## config.mk

```make
export PLATFORM = ihp-sg13g2
export DESIGN_NAME = abc_seq_arbiter
export DESIGN_NICKNAME = d
export VERILOG_FILES = /design/src/rtl/abc_seq_pkg.sv /design/src/rtl/abc_seq_arbiter_rr_arbiter.sv /design/src/rtl/abc_seq_arbiter.sv
export SDC_FILE = /design/constraint.sdc
export NUM_CORES = 1
export LEC_CHECK = 0
export BUFFER_PORTS_ARGS = -buffer_cell sg13g2_buf_2
export CELL_PAD_IN_SITES_DETAIL_PLACEMENT = 0
export CELL_PAD_IN_SITES_GLOBAL_PLACEMENT = 1
export CORE_UTILIZATION = 25
export DETAILED_ROUTE_END_ITERATION = 10
export PLACE_DENSITY = 0.62
export SLEW_MARGIN = 15
export SYNTH_ARGS = -nofsm -noshare
export SYNTH_HDL_FRONTEND = slang
export SYNTH_SLANG_ARGS = --single-unit
```

## constraint.sdc

```tcl
create_clock -name clk -period 2.88 [get_ports clk]
set_clock_uncertainty 0.1 [all_clocks]
set_input_delay 0.288 -clock clk [delete_from_list [all_inputs] [get_ports clk]]
set_output_delay 0.288 -clock clk [all_outputs]
set_load 0.03 [all_outputs]
```

## src/rtl/abc_seq_pkg.sv

```systemverilog
// Shared types and defaults for the a/b/c burst sequencer.
// One burst is the a |=> b ##1 c stimulus pattern.
package abc_seq_pkg;

    typedef enum logic [1:0] {
        IDLE = 2'd0,
        ST_A = 2'd1,
        ST_B = 2'd2,
        ST_C = 2'd3
    } state_t;

    localparam int BURST_LEN = 3;

    localparam int DEF_NUM_REQ       = 2;
    localparam int DEF_WARMUP_CYCLES = 20;
    localparam int DEF_CNT_W         = 16;

endpackage

```

## src/rtl/abc_seq_arbiter_rr_arbiter.sv

```systemverilog
// Combinational round-robin pick: the lowest requester at or above
// the pointer wins, else the lowest requester overall.
module rr_arbiter
    import abc_seq_pkg::*;
#(
    parameter int NUM_REQ = DEF_NUM_REQ,
    parameter int IDX_W   = $clog2(NUM_REQ)
) (
    input  logic [NUM_REQ-1:0] req,
    input  logic [IDX_W-1:0]   ptr,
    output logic [NUM_REQ-1:0] win,
    output logic [IDX_W-1:0]   win_idx,
    output logic               any_req
);

    logic [NUM_REQ-1:0] hi;

    always_comb begin
        hi      = '0;
        win     = '0;
        win_idx = '0;
        for (int i = 0; i < NUM_REQ; i++) begin
            hi[i] = req[i] && (i >= int'(ptr));
        end
        // Downward scans leave the lowest set index; the upper pass overrides.
        for (int i = NUM_REQ - 1; i >= 0; i--) begin
            if (req[i]) begin
                win     = '0;
                win[i]  = 1'b1;
                win_idx = IDX_W'(i);
            end
        end
        if (|hi) begin
            for (int i = NUM_REQ - 1; i >= 0; i--) begin
                if (hi[i]) begin
                    win     = '0;
                    win[i]  = 1'b1;
                    win_idx = IDX_W'(i);
                end
            end
        end
        any_req = |req;
    end

endmodule

```

## src/rtl/abc_seq_arbiter.sv

```systemverilog
// Shares one a/b/c stimulus port among requesters, one 3-cycle burst
// per grant, and scores the DUT response d once warm-up has elapsed.
module abc_seq_arbiter
    import abc_seq_pkg::*;
#(
    parameter int NUM_REQ       = DEF_NUM_REQ,
    parameter int WARMUP_CYCLES = DEF_WARMUP_CYCLES,
    parameter int CNT_W         = DEF_CNT_W
) (
    input  logic               clk,
    input  logic               rst_n,
    input  logic [NUM_REQ-1:0] req,
    output logic [NUM_REQ-1:0] gnt,
    output logic [NUM_REQ-1:0] done,
    output logic               a,
    output logic               b,
    output logic               c,
    input  logic               d,
    output logic               chk_en,
    output logic [CNT_W-1:0]   pass_count,
    output logic [CNT_W-1:0]   fail_count
);

    localparam int               IDX_W     = $clog2(NUM_REQ);
    localparam logic [15:0]      WARM_LAST = 16'(WARMUP_CYCLES);
    localparam logic [15:0]      WARM_PRE  = 16'(WARMUP_CYCLES - 1);
    localparam logic [CNT_W-1:0] CNT_MAX   = '1;

    state_t             state;
    state_t             state_nxt;
    logic [NUM_REQ-1:0] owner;
    logic [NUM_REQ-1:0] owner_nxt;
    logic [IDX_W-1:0]   ptr;
    logic [IDX_W-1:0]   ptr_nxt;
    logic [NUM_REQ-1:0] win;
    logic [IDX_W-1:0]   win_idx;
    logic               any_req;
    logic [15:0]        warm;

    rr_arbiter #(
        .NUM_REQ (NUM_REQ),
        .IDX_W   (IDX_W)
    ) u_rr (
        .req     (req),
        .ptr     (ptr),
        .win     (win),
        .win_idx (win_idx),
        .any_req (any_req)
    );

    always_ff @(posedge clk or negedge rst_n) begin
        if (!rst_n) begin
            state <= IDLE;
            owner <= '0;
            ptr   <= '0;
        end else begin
            state <= state_nxt;
            owner <= owner_nxt;
            ptr   <= ptr_nxt;
        end
    end

    always_comb begin
        state_nxt = state;
        owner_nxt = owner;
        ptr_nxt   = ptr;
        unique case (state)
            IDLE, ST_C: begin
                if (any_req) begin
                    state_nxt = ST_A;
                    owner_nxt = win;
                    ptr_nxt   = (win_idx == IDX_W'(NUM_REQ - 1))
                              ? '0 : win_idx + 1'b1;
                end else begin
                    state_nxt = IDLE;
                end
            end
            ST_A: state_nxt = ST_B;
            ST_B: state_nxt = ST_C;
        endcase
    end

    always_comb begin
        a    = (state == ST_A);
        b    = (state == ST_B);
        c    = (state == ST_C);
        gnt  = (state != IDLE) ? owner : '0;
        done = (state == ST_C) ? owner : '0;
    end

    // Warm-up counter parks at its limit; chk_en then latches high.
    always_ff @(posedge clk or negedge rst_n) begin
        if (!rst_n) begin
            warm   <= '0;
            chk_en <= 1'b0;
        end else if (warm < WARM_LAST) begin
            warm <= warm + 16'd1;
            if (warm == WARM_PRE) begin
                chk_en <= 1'b1;
            end
        end
    end

    always_ff @(posedge clk or negedge rst_n) begin
        if (!rst_n) begin
            pass_count <= '0;
            fail_count <= '0;
        end else if (state == ST_C && chk_en) begin
            if (d) begin
                if (pass_count != CNT_MAX) begin
                    pass_count <= pass_count + 1'b1;
                end
            end else begin
                if (fail_count != CNT_MAX) begin
                    fail_count <= fail_count + 1'b1;
                end
            end
        end
    end

endmodule

```

After elaboration in Yosys (flattened, before gate mapping)
Index checks and enable logic that the tools add are counted.
{ "word_totals": {"regBits": 54, "out_inout_bits": 40} }
{ "op_classes": {"n_addsub": 4, "magnitude_cmp": 2, "n_eq_ne": 6, "muxes": 15, "n_bitwise": 1, "n_reduce_logical": 11} }
{ "op_table": {"columns": ["operator", "n"], "rows": [
  ["16-bit by 1-bit adder with 16-bit output, second input constant", 3],
  ["16-bit inequality test, second input constant", 2],
  ["16-bit by 5-bit == test with 1-bit output, second input constant", 1],
  ["16-bit by 5-bit less-than comparator with 1-bit output, second input constant", 1],
  ["2-bit two-way mux", 7],
  ["1-bit two-way mux", 7],
  ["2-bit case mux with 3 select lines", 1],
  ["3-bit AND reduction", 2],
  ["2-bit OR reduction", 3],
  ["2-bit == test, second input constant", 2],
  ["2-bit AND reduction", 2],
  ["2-bit by 1-bit == test with 1-bit output, second input constant", 1],
  ["1-bit logical AND", 2],
  ["2-bit logical NOT", 1],
  ["2-bit nonzero test", 1],
  ["1-bit adder, second input constant", 1],
  ["1-bit greater-or-equal comparator, first input constant", 1],
  ["1-bit NOT", 1]
]} }

Depth between registers and ports, before layout
Gate-level depths: netlist of run 1.
{ "depth": {"word_depth": 7, "depth_mapped": 4, "mapped_depth_nobuf": 4} }

By module
A second synthesis of run 1 with hierarchy kept.
{ "hier_totals": {"hier_cells": 239, "hier_area_um2": 4492.5} }
{ "modules_own_cells": {"columns": ["module", "n_inst", "cells_per_inst", "area_each_um2"], "rows": [
  ["abc_seq_arbiter", 1, 233, 4443.5],
  ["rr_arbiter", 1, 6, 49.0]
]} }

Worst setup path after synthesis of run 1
OpenSTA, ideal clock, no wires.
{ "synth_timing": {"path_type": "reg-to-reg", "from": "register fail_count[2]", "to": "register fail_count[14]", "setup_ns": 0.120, "arrival_ns": 1.080, "path_slack_ns": 1.580, "path_stages_with_launch": 5, "path_buffers": 0, "path_cell_list": "dfrbpq_1 > nand4_1 > nor4_2 > nand3_1 > mux2_1"} }
{ "synth_between": {"elab_chain_len": 2, "word_cells_on_any_way": 3, "classes_between": "add/sub: 1; eq/ne: 1; reduce/logical: 1"} }
{ "synth_rtl": {"columns": ["element", "line_no", "source"], "rows": [
  ["start: declaration", "abc_seq_arbiter.sv:21", "output logic [CNT_W-1:0] fail_count"],
  ["start signal: assignment", "abc_seq_arbiter.sv:115", "fail_count <= fail_count + 1'b1;"],
  ["parallel branches: the longest is 2 deep, another holds 16-bit by 1-bit adder with 16-bit output", null, null]
]} }
Several ways; the timed one is not identified.
A chain may end at the register's enable or synchronous reset.

Worst setup path after layout of run 1
{ "layout_timing": {"from": "register fail_count[0]", "to": "register fail_count[14]"} }
The elaborated chain is that of the path after synthesis.

==> results of run 1 <==
final timing paths:
check | startpoint | end | slack (ns) | cells past startpoint
worst max register to register | fail_count[0] | fail_count[14] | 1.45 | 4
max in group asynchronous | rst_n | pass_count[1] | 1.80 | 4
worst max-delay path | fail_count[0] | fail_count[14] | 1.45 | 4
worst min-delay path | warm[9] | warm[9] | 0.11 | 0
min in group asynchronous | rst_n | state[0] | 0.17 | 1
worst min register to register | warm[9] | warm[9] | 0.11 | 0
metrics by stage:
stage	cells	hold WS (ns)	power (mW)	utilization	area [sq um]
2_1_floorplan	228	0.1491	1.423	-	4333
6_report	280	0.1115	1.825	0.2882	4854
3_5_place_dp	269	0.1007	1.568	0.2798	4712
5_1_grt	280	0.1229	1.910	0.2882	4854
3_3_place_gp	269	0.1004	1.566	0.2798	4712
4_1_cts	280	0.1145	1.846	0.2882	4854
state kept, by name, indices dropped and copies added (netlist names):
| name | count |
|---|---|
| chk_en | 1 |
| pass_count | 16 |
| fail_count | 16 |
| ptr | 1 |
| owner | 2 |
| warm | 16 |
| state | 2 |
synth_stat cells, types with 2 or more instances:
cell,n,area share
nor2_1,18,0.030
nand4_1,11,0.028
xnor2_1,11,0.037
dfrbpq_1,54,0.61
nand3_1,17,0.036
nor3_1,8,0.017
nor4_1,7,0.018
nand2_1,14,0.023
nor2b_1,6,0.013
and4_1,3,0.010
xor2_1,7,0.023
mux2_1,6,0.025
o21ai_1,10,0.021
and2_1,10,0.021
or4_2,2,0.0075
a21oi_1,11,0.023
inv_1,15,0.019
buf_1,11,0.018
and3_1,2,0.0059
placed cells by master, fill, tap and decap left out:
| cell | netlist | final |
|---|---|---|
| nand4_1 | 11 | 11 |
| inv_1 | 15 | 17 |
| buf_2 | 0 | 45 |
| nor2_1 | 18 | 18 |
| nand2b_1 | 1 | 1 |
| o21ai_1 | 10 | 10 |
| mux2_1 | 6 | 6 |
| or4_2 | 2 | 2 |
| a21o_1 | 1 | 1 |
| and4_1 | 3 | 3 |
| dfrbpq_1 | 54 | 54 |
| nor3_1 | 8 | 8 |
| a21oi_1 | 11 | 11 |
| and3_1 | 2 | 2 |
| nor4_1 | 7 | 7 |
| and2_1 | 10 | 10 |
| xnor2_1 | 11 | 11 |
| nor2b_1 | 6 | 6 |
| nand2_1 | 14 | 14 |
| a22oi_1 | 1 | 1 |
| buf_4 | 0 | 9 |
| or2_1 | 1 | 1 |
| nor4_2 | 1 | 1 |
| buf_1 | 11 | 7 |
| nand3_1 | 17 | 17 |
| xor2_1 | 7 | 7 |
worst max-delay path: cells and delay by family (launching register included):
kind | cells | cell delay, ns
and+or+nand+nor | 3 | 0.82
DFF | 1 | 0.23
muxes | 1 | 0.17
where the power goes:
group,switching [mW],total (mW),internal [mW]
Sequential,0.0662,1.20,1.13
Clock,0.162,0.280,0.118
Combinational,0.220,0.350,0.130
Total,0.448,1.83,1.38
cells by family (layout without fill, tap and decap cells):
| group | count (synthesis) | count (layout) | share of synthesized area |
|---|---|---|---|
| AO/OA/AOI/OAI | 23 | 23 | 0.04941 |
| XOR/XNOR | 18 | 18 | 0.06030 |
| buffers and inverters | 26 | 78 | 0.03727 |
| flip-flops | 54 | 54 | 0.6106 |
| multiplexers | 6 | 6 | 0.02513 |
| AND/OR/NAND/NOR | 101 | 101 | 0.2173 |
cell type report:
type                            count  area [sq um]  area share
Multi-Input combinational cell    148          1526      0.3144
Clock buffer                        9         130.6     0.02692
Inverter                           15         81.65     0.01682
Sequential cell                    54          2645      0.5450
Clock inverter                      2         10.89    0.002243
Timing Repair Buffer               52         459.0     0.09458
metal layers:
layer	track usage	vias up	share of wire
Metal4	0	0	0.011
Metal2	0.09347	769	0.53
Metal5	0	-	0
Metal1	-	927	-
Metal3	0.05901	10	0.45
==> results.sh, run 1 <==
export IMPL_outcome="finished, final reports clean"
export IMPL_required_ns=2.90
export IMPL_ys_seq_area_frac=0.6106
export IMPL_syn_area_sq_um=4333
export IMPL_fp_dieW_microns=166.6
export IMPL_vias=1706
export IMPL_antenna_found_initial=0
export IMPL_place_hpwl_microns=5583
export IMPL_wl_metal2_microns=3847
export IMPL_area_delta_synth_final_pct=12.02
export IMPL_slew_headroom=0.8573
export IMPL_grt_max_degree=9
export IMPL_maxClockFrequency_mhz=697.2
export IMPL_syn_area_per_cell_sq_um=19.00
export IMPL_vias_per_cell=6.093
export IMPL_die_area_sq_um=27770
export IMPL_dr_pass1_iters=4
export IMPL_path_class="reg2reg"
export IMPL_place_gp_congestion=0.4784
export IMPL_power_density_nw_per_um2=376.1
export IMPL_rows=34
export IMPL_synth_flop_cell="dfrbpq_1"
export IMPL_cts_sinks=54
export IMPL_period_share=0.4981
export IMPL_cts_resized=0
export IMPL_cts_setup_buffers=0
export IMPL_track_usage=0.03713
export IMPL_place_ws_ns=1.431
export IMPL_path_clk_slew_ns=0.05
export IMPL_initialDrtViolationCount=113
export IMPL_layout_drive_gt1_share=0.2036
export IMPL_wl_metal3_microns=3276
export IMPL_nNetsFinal=285
export IMPL_h_tree_depth=3
export IMPL_end_kind="flip-flop"
export IMPL_postCtsHoldBufs=0
export IMPL_routed_wl_microns=7205
export IMPL_crit_chain="nand4_1, nor4_2, nand3_1, mux2_1"
export IMPL_period_needed_ns=1.434
export IMPL_worst_path_max_fanout=8
export IMPL_startpoint_type="flip-flop"
export IMPL_grt_overflow_total=0
export IMPL_hold_viol=0
export IMPL_core_area_sq_um=16840
export IMPL_critPathSlowestCell="nor4_2"
export IMPL_setup_tns_ns=0
export IMPL_wl_metal4_microns=81
export IMPL_vdd_drop_max_v=0.002284
export IMPL_tap_cell_count=0
export IMPL_synthesis_instances=228
export IMPL_synth_seq_cells=54
export IMPL_setup_violations_final=0
export IMPL_yosys_cell_types_count=24
export IMPL_fillers=1133
export IMPL_cts_buffers_inserted=9
export IMPL_setup_ws_ns=1.446
export IMPL_grt_pass1_wl_microns=11690
export IMPL_drc_errors=0
export IMPL_cpPeakStageDelay_ns=0.34
export IMPL_cts_root_buf="buf_4"
export IMPL_routedWlPerCell_microns=25.73
export IMPL_io_pins=45
export IMPL_drv_slew=0
export IMPL_ys_warn_count=1
export IMPL_drv_fanout=0
export IMPL_cts_tree="done"
export IMPL_syn_nets=233
export IMPL_n_antenna_cell=0
export IMPL_maxCapViolations=0
export IMPL_hold_path_class="reg2reg"
export IMPL_drtAntennaViolNets=0
export IMPL_cts_max_path_buffers=2
export IMPL_leakagePower_nw=766.5
export IMPL_die_y_microns=166.6
export IMPL_grt_pass1_vias=1845
export IMPL_floorplan_initialDensity=0.2573
export IMPL_clk_latency_ns=0.24
export IMPL_rsz0062_at_grt="false"
export IMPL_port_buffers=44
export IMPL_worstMarginPinSlew_ns=0.3578
export IMPL_cp_arrival_ns=1.45
(Power assumes the default switching activity.)
==> run 2: changes to the inputs <==
--- a/config.mk
+++ b/config.mk
@@ -5,6 +5,7 @@
 export SDC_FILE = /design/constraint.sdc
 export NUM_CORES = 1
 export LEC_CHECK = 0
+export ABC_AREA = 1
 export BUFFER_PORTS_ARGS = -buffer_cell sg13g2_buf_2
 export CELL_PAD_IN_SITES_DETAIL_PLACEMENT = 0
 export CELL_PAD_IN_SITES_GLOBAL_PLACEMENT = 1
==> constraint.sdc (replaced) <==
create_clock -name clk -period 1.45 [get_ports clk]
set_clock_uncertainty 0.1 [all_clocks]
set_input_delay 0.145 -clock clk [delete_from_list [all_inputs] [get_ports clk]]
set_output_delay 0.145 -clock clk [all_outputs]
set_load 0.03 [all_outputs]
==> run 2 against run 1 <==
Net effect: the flow now finishes with violations (setup timing); largest power group unchanged; cell count grew 36%; area after synthesis grew 7.4%; first-iteration DRC count shrank 39%; die area grew 5.8%; sequential power grew 89%; register-to-register slack lost 1.5 ns.
==> results.sh, run 2 <==
export IMPL_fillers=1206
export IMPL_cts_buffers_inserted=9
export IMPL_drc_errors=0
export IMPL_initialDrtViolationCount=69
export IMPL_wl_metal4_microns=6
export IMPL_worst_path_max_fanout=5
export IMPL_place_ws_ns=-0.1615
export IMPL_cp_arrival_ns=1.53
export IMPL_top_regs="fail_count (16), pass_count (16), warm (16)"
export IMPL_synth_simple_gate_area_share=0.2188
export IMPL_hold_viol=0
export IMPL_crit_chain="nand2_2, nor3_2, nand4_1, nor3_2, nand4_1, nor2b_2, nand3_1, buf_4, buf_2, buf_8, nand2_2, nand2_2, nand2_1"
export IMPL_cpPeakStageDelay_ns=0.20
export IMPL_core_area_sq_um=17970
export IMPL_routedWlPerCell_microns=21.46
export IMPL_most_common_layout_cells="52 x buf_2, 48 x buf_1, 46 x dfrbpq_1, 41 x nand2_2, 31 x inv_1"
export IMPL_required_ns=1.48
export IMPL_outcome="finished with violations"
export IMPL_synth_compound_area_frac=0.06708
export IMPL_track_usage=0.03944
export IMPL_synth_area_top_cells="dfrbpq_1 57%, nand2_1 8.1%, xnor2_1 5.3%, o21ai_1 4.3%, nand3_1 4.1%"
export IMPL_drtAntennaViolNets=0
export IMPL_grt_overflow_total=0
export IMPL_slew_headroom=0.8741
export IMPL_clk_latency_ns=0.24
export IMPL_path_class="reg2reg"
export IMPL_antenna_found_initial=0
export IMPL_syn_nets=283
export IMPL_vdd_drop_max_v=0.003225
export IMPL_multi_input_area_sq_um=1798
export IMPL_layout_commonest_cell="buf_2"
export IMPL_syn_area_per_cell_sq_um=16.73
export IMPL_seq_area_sq_um=2660
export IMPL_place_hpwl_microns=6106
export IMPL_synth_mux_area_fraction=0
export IMPL_port_buffers=44
export IMPL_final_util=0.3228
export IMPL_rsz0062_at_grt="true"
export IMPL_rows=35
export IMPL_critPathSlowestCell="dfrbpq_2"
export IMPL_drv_fanout=0
export IMPL_pwr_share_comb=0.257
export IMPL_fp_dieW_microns=171.4
export IMPL_p_int_mw=2.875
export IMPL_nNetsFinal=382
export IMPL_floorplan_initialDensity=0.2589
export IMPL_io_pins=45
export IMPL_dr_pass1_iters=4
export IMPL_h_tree_depth=3
export IMPL_setup_ws_ns=-0.04874
export IMPL_synth_comb_area_leader="simple AND/OR/NAND/NOR gates"
export IMPL_vias=2013
export IMPL_routed_wl_microns=8176
export IMPL_drv_slew=0
export IMPL_die_area_sq_um=29380
export IMPL_synth_top_area_cell="dfrbpq_1"
export IMPL_p_clk_frac=0.154
export IMPL_synth_top_area_frac=0.5686
export IMPL_layout_drive_gt1_share=0.3491
export IMPL_yosys_cell_types_count=23
export IMPL_power_share_sequential=0.589
export IMPL_tap_cell_count=0
export IMPL_period_share=1.034
export IMPL_synth_flop_cell="dfrbpq_1"
export IMPL_maxClockFrequency_mhz=667.2
export IMPL_switching_power_uw=979.3
export IMPL_setup_violations_final=18
export IMPL_grt_max_degree=9
export IMPL_synth_seq_cells=54
export IMPL_path_clk_slew_ns=0.05
export IMPL_yosys_top_cells_count="54 x dfrbpq_1, 52 x nand2_1, 33 x inv_1"
export IMPL_end_kind="flip-flop"
export IMPL_syn_area_sq_um=4652
export IMPL_worstMarginPinSlew_ns=0.3156
export IMPL_hold_path_class="in2async"
export IMPL_cts_sinks=54
export IMPL_synthesis_instances=278
export IMPL_n_antenna_cell=0
export IMPL_grt_pass1_vias=2160
export IMPL_finalPower_mw=3.855
export IMPL_startpoint_type="flip-flop"
export IMPL_maxCapViolations=0
export IMPL_cts_root_buf="buf_4"
export IMPL_grt_pass1_wl_microns=13130
export IMPL_holdWs_ns=0.05960
export IMPL_wl_metal3_microns=3843
export IMPL_synth_xor_area_share=0.06864
export IMPL_die_y_microns=171.4
export IMPL_violations="setup timing"
export IMPL_period_needed_ns=1.499
export IMPL_leakagePower_nw=783.6
export IMPL_yosysMostFrequentCell="dfrbpq_1"
export IMPL_cts_tree="done"
export IMPL_worst_path_most_repeated_cell="nand2_2"
export IMPL_place_gp_congestion=0.5019
export IMPL_cts_max_path_buffers=2
export IMPL_power_density_nw_per_um2=664.6
export IMPL_ys_warn_count=1
export IMPL_area_delta_synth_final_pct=24.69
export IMPL_wl_metal2_microns=4325
export IMPL_vias_per_cell=5.283
export IMPL_ys_seq_area_frac=0.5686
export IMPL_swShare=0.2540
[run 2: routing by layer]
layer,part of all wire,track usage,up-vias
Metal3,0.47,0.06641,2
Metal4,0.00073,0,0
Metal1,-,-,1127
Metal5,0,0,-
Metal2,0.53,0.09394,884
[run 2: timing repair]
action,CTS,global route
pin swaps,5,7
resized for setup,10,41
hold buffers,0,0
setup buffers,9,6
setup endpoints to repair,17,32
[run 2: logic make-up (layout without fill, tap and decap cells)]
family	Yosys count	after routing
buffers and inverters	50	153
AO/OA/AOI/OAI	34	34
AND/OR/NAND/NOR	118	118
XOR/XNOR	22	22
flip-flops	54	54
[run 2: final cells by class]
type                       count  area share
timing repair buffer         105      0.1698
multi-input combinational    174      0.3100
inverter                      33     0.03222
sequential                    54      0.4586
clock inverter                 2    0.001877
clock buffer                  13     0.02753
[run 2: path summary, 6_finish.rpt]
kind                               start             end  slack (ns)  cells after the start
min in group clk                  req[0]        owner[1]        0.08                      4
max in group asynchronous          rst_n         warm[6]        0.79                      3
max reg2reg                fail_count[1]  fail_count[13]       -0.05                     13
min reg2reg                     warm[11]        warm[11]        0.11                      0
min                                rst_n   pass_count[5]        0.06                      1
max                        fail_count[1]  fail_count[13]       -0.05                     13
[run 2: metrics by stage]
step	std cells	cell area [sq um]	setup TNS, ns
after floorplan	278	4707	-7.084
after global placement	356	5336	-0.6552
after detailed placement	356	5336	-2.169
after CTS	379	5597	-1.631
after global routing	381	5801	-5.830
final	381	5801	-0.5705
[run 2: critical path: cells and delay by family (launching register included)]
family / cells / cell delay (ns)
buffers and inverters: 3 / 0.26
DFF: 1 / 0.20
and+or+nand+nor: 10 / 0.84
[run 2: power groups by stage]
stage                     sequential (mW)  clock (mW)  combinational (mW)
after floorplan                      2.41           0               0.452
after global placement               2.30           0               0.882
after detailed placement             2.30           0               0.887
after CTS                            2.27       0.624               0.908
after global routing                 2.28       0.675                1.10
final                                2.27       0.593               0.990
==> run 3: changes to the inputs <==
--- a/config.mk
+++ b/config.mk
@@ -6,12 +6,13 @@
 export NUM_CORES = 1
 export LEC_CHECK = 0
 export ABC_AREA = 1
-export BUFFER_PORTS_ARGS = -buffer_cell sg13g2_buf_2
 export CELL_PAD_IN_SITES_DETAIL_PLACEMENT = 0
 export CELL_PAD_IN_SITES_GLOBAL_PLACEMENT = 1
 export CORE_UTILIZATION = 25
 export DETAILED_ROUTE_END_ITERATION = 10
-export PLACE_DENSITY = 0.62
+export DONT_BUFFER_PORTS = 1
+export GPL_ROUTABILITY_DRIVEN = 1
+export PLACE_DENSITY = 0.6
 export SLEW_MARGIN = 15
 export SYNTH_ARGS = -nofsm -noshare
 export SYNTH_HDL_FRONTEND = slang
==> constraint.sdc (replaced) <==
create_clock -name clk -period 1.3 [get_ports clk]
set_clock_uncertainty 0.1 [all_clocks]
set_input_delay 0.13 -clock clk [delete_from_list [all_inputs] [get_ports clk]]
set_output_delay 0.13 -clock clk [all_outputs]
set_load 0.03 [all_outputs]
==> run 3 against run 2 <==
Net effect: the run ends with fanout limit, setup timing unresolved; sequential share of layout area rose by 0.27 points; global-route usage rose by 0.11 points; utilization fell by 0.19 points; clock power rose by 17%; setup slack got worse by 0.22 ns; cell count fell by 0.79%; critical path type unchanged.
==> results.sh, run 3 (synthesized netlist as in run 2, its figures left out) <==
export IMPL_outcome="finished with violations"
export IMPL_violations="fanout limit, setup timing"
export IMPL_cp_num_buf_inv=11
export IMPL_period_share=1.208
export IMPL_critPathTopFamily="buffers and inverters"
export IMPL_cts_buffers_inserted=9
export IMPL_rsz0062_at_grt="true"
export IMPL_fp_dieW_microns=171.4
export IMPL_nNetsFinal=378
export IMPL_most_common_layout_cells="85 x buf_1, 46 x dfrbpq_1, 39 x nand2_2, 30 x inv_1, 22 x o21ai_1"
export IMPL_cts_max_path_buffers=2
export IMPL_initialDrtViolationCount=53
export IMPL_wl_metal2_microns=4228
export IMPL_slew_headroom=0.8801
export IMPL_holdWs_ns=0.07438
export IMPL_dr_pass1_iters=4
export IMPL_routedWlPerCell_microns=22.01
export IMPL_port_buffers=0
export IMPL_place_gp_congestion=0.5019
export IMPL_multi_input_area_sq_um=1804
export IMPL_leakagePower_nw=783.2
export IMPL_place_ws_ns=-0.2767
export IMPL_startpoint_type="flip-flop"
export IMPL_cts_sinks=54
export IMPL_path_class="reg2reg"
export IMPL_fin_area_sq_um=5766
export IMPL_top_regs="fail_count (16), pass_count (16), warm (16)"
export IMPL_antenna_found_initial=0
export IMPL_seq_area_sq_um=2660
export IMPL_fillers=1210
export IMPL_period_needed_ns=1.571
export IMPL_maxClockFrequency_mhz=636.7
export IMPL_end_kind="flip-flop"
export IMPL_rows=35
export IMPL_wl_metal4_microns=41
export IMPL_clk_latency_ns=0.24
export IMPL_vias=2009
export IMPL_worst_path_most_repeated_cell="buf_1"
export IMPL_setup_ws_ns=-0.2705
export IMPL_maxCapViolations=0
export IMPL_critPathSlowestCell="dfrbpq_2"
export IMPL_core_area_sq_um=17970
export IMPL_place_hpwl_microns=5701
export IMPL_cts_tree="done"
export IMPL_cpPeakStageDelay_ns=0.20
export IMPL_io_pins=45
export IMPL_h_tree_depth=3
export IMPL_cp_arrival_ns=1.60
export IMPL_setup_tns_ns=-7.429
export IMPL_grt_overflow_total=0
export IMPL_hold_path_class="in2reg"
export IMPL_grt_pass1_wl_microns=13310
export IMPL_worst_path_max_fanout=2
export IMPL_setup_violations_final=32
export IMPL_drc_errors=0
export IMPL_tap_cell_count=0
export IMPL_power_density_nw_per_um2=737.5
export IMPL_drv_slew=0
export IMPL_drtAntennaViolNets=0
export IMPL_cts_root_buf="buf_4"
export IMPL_die_area_sq_um=29380
export IMPL_worstMarginPinSlew_ns=0.3008
export IMPL_path_clk_slew_ns=0.05
export IMPL_n_antenna_cell=0
export IMPL_floorplan_initialDensity=0.2589
export IMPL_grt_pass1_vias=2138
export IMPL_layout_drive_gt1_share=0.2354
export IMPL_place_area_sq_um=5033
export IMPL_final_util=0.3208
export IMPL_grt_max_degree=55
export IMPL_area_delta_synth_final_pct=23.95
export IMPL_hold_viol=0
export IMPL_routed_wl_microns=8320
export IMPL_layout_commonest_cell="buf_1"
export IMPL_vias_per_cell=5.315
export IMPL_vdd_drop_max_v=0.006743
export IMPL_die_y_microns=171.4
export IMPL_track_usage=0.04056
export IMPL_crit_chain="nand2_2, buf_1, buf_1, buf_1, buf_1, buf_1, buf_1, buf_1, buf_1, buf_1, buf_1, buf_1, o21ai_1, nor2b_2, nand3_1, nand2_2"
export IMPL_required_ns=1.33
export IMPL_wl_metal3_microns=4051
export IMPL_drv_fanout=1
[run 3: changes by cell type in the layout (fill, tap and decap cells not counted), sizes merged]
cell / before / now
buf: 118 / 110
dlygate4sd3: 0 / 5
[run 3: repair_timing]
item                       in CTS  in global routing
hold buffers                    4                  2
pin swaps                       1                  6
hold endpoints to repair       58                 54
setup endpoints to repair      32                 32
setup buffers                  22                 16
resized for setup              19                 26
[run 3: final timing paths]
check	depth (start not counted)	from	endpoint	slack, ns
worst max-delay path	16	fail_count[0]	fail_count[3]	-0.27
worst min-delay path	3	d	pass_count[13]	0.07
worst max register to register	16	fail_count[0]	fail_count[3]	-0.27
worst min register to register	0	warm[10]	warm[10]	0.11
max in group asynchronous	2	rst_n	fail_count[8]	0.58
min in group asynchronous	2	rst_n	warm[2]	0.47
[run 3: area by class of cell]
cell class                      count  share of cell area
Clock buffer                       14             0.02895
Sequential cell                    54              0.4613
Inverter                           33             0.03273
Clock inverter                      2            0.001888
Multi-Input combinational cell    174              0.3128
Timing Repair Buffer              101              0.1624
[run 3: tightest hold or removal path: stages]
cell and delay (ns):
and3_1 0.12, a21oi_1 0.09, nor2_1 0.04
[run 3: metal layers]
metal   vias to the layer above  part of all wire  track usage
Metal4                        0            0.0049            0
Metal1                     1119                 -            -
Metal5                        -                 0            0
Metal2                      876              0.51      0.09099
Metal3                       14              0.49      0.07268
[run 3: per-stage QoR]
stage	cells	total power, mW
CTS	364	4.218
global placement	324	3.411
floorplan	278	3.189
finish	378	4.253
detailed placement	324	3.421
global route	378	4.465
[run 3: report_power, final]
part | internal, mW | switching (mW)
Clock | 0.304 | 0.388
Sequential | 2.48 | 0.0558
Combinational | 0.368 | 0.655
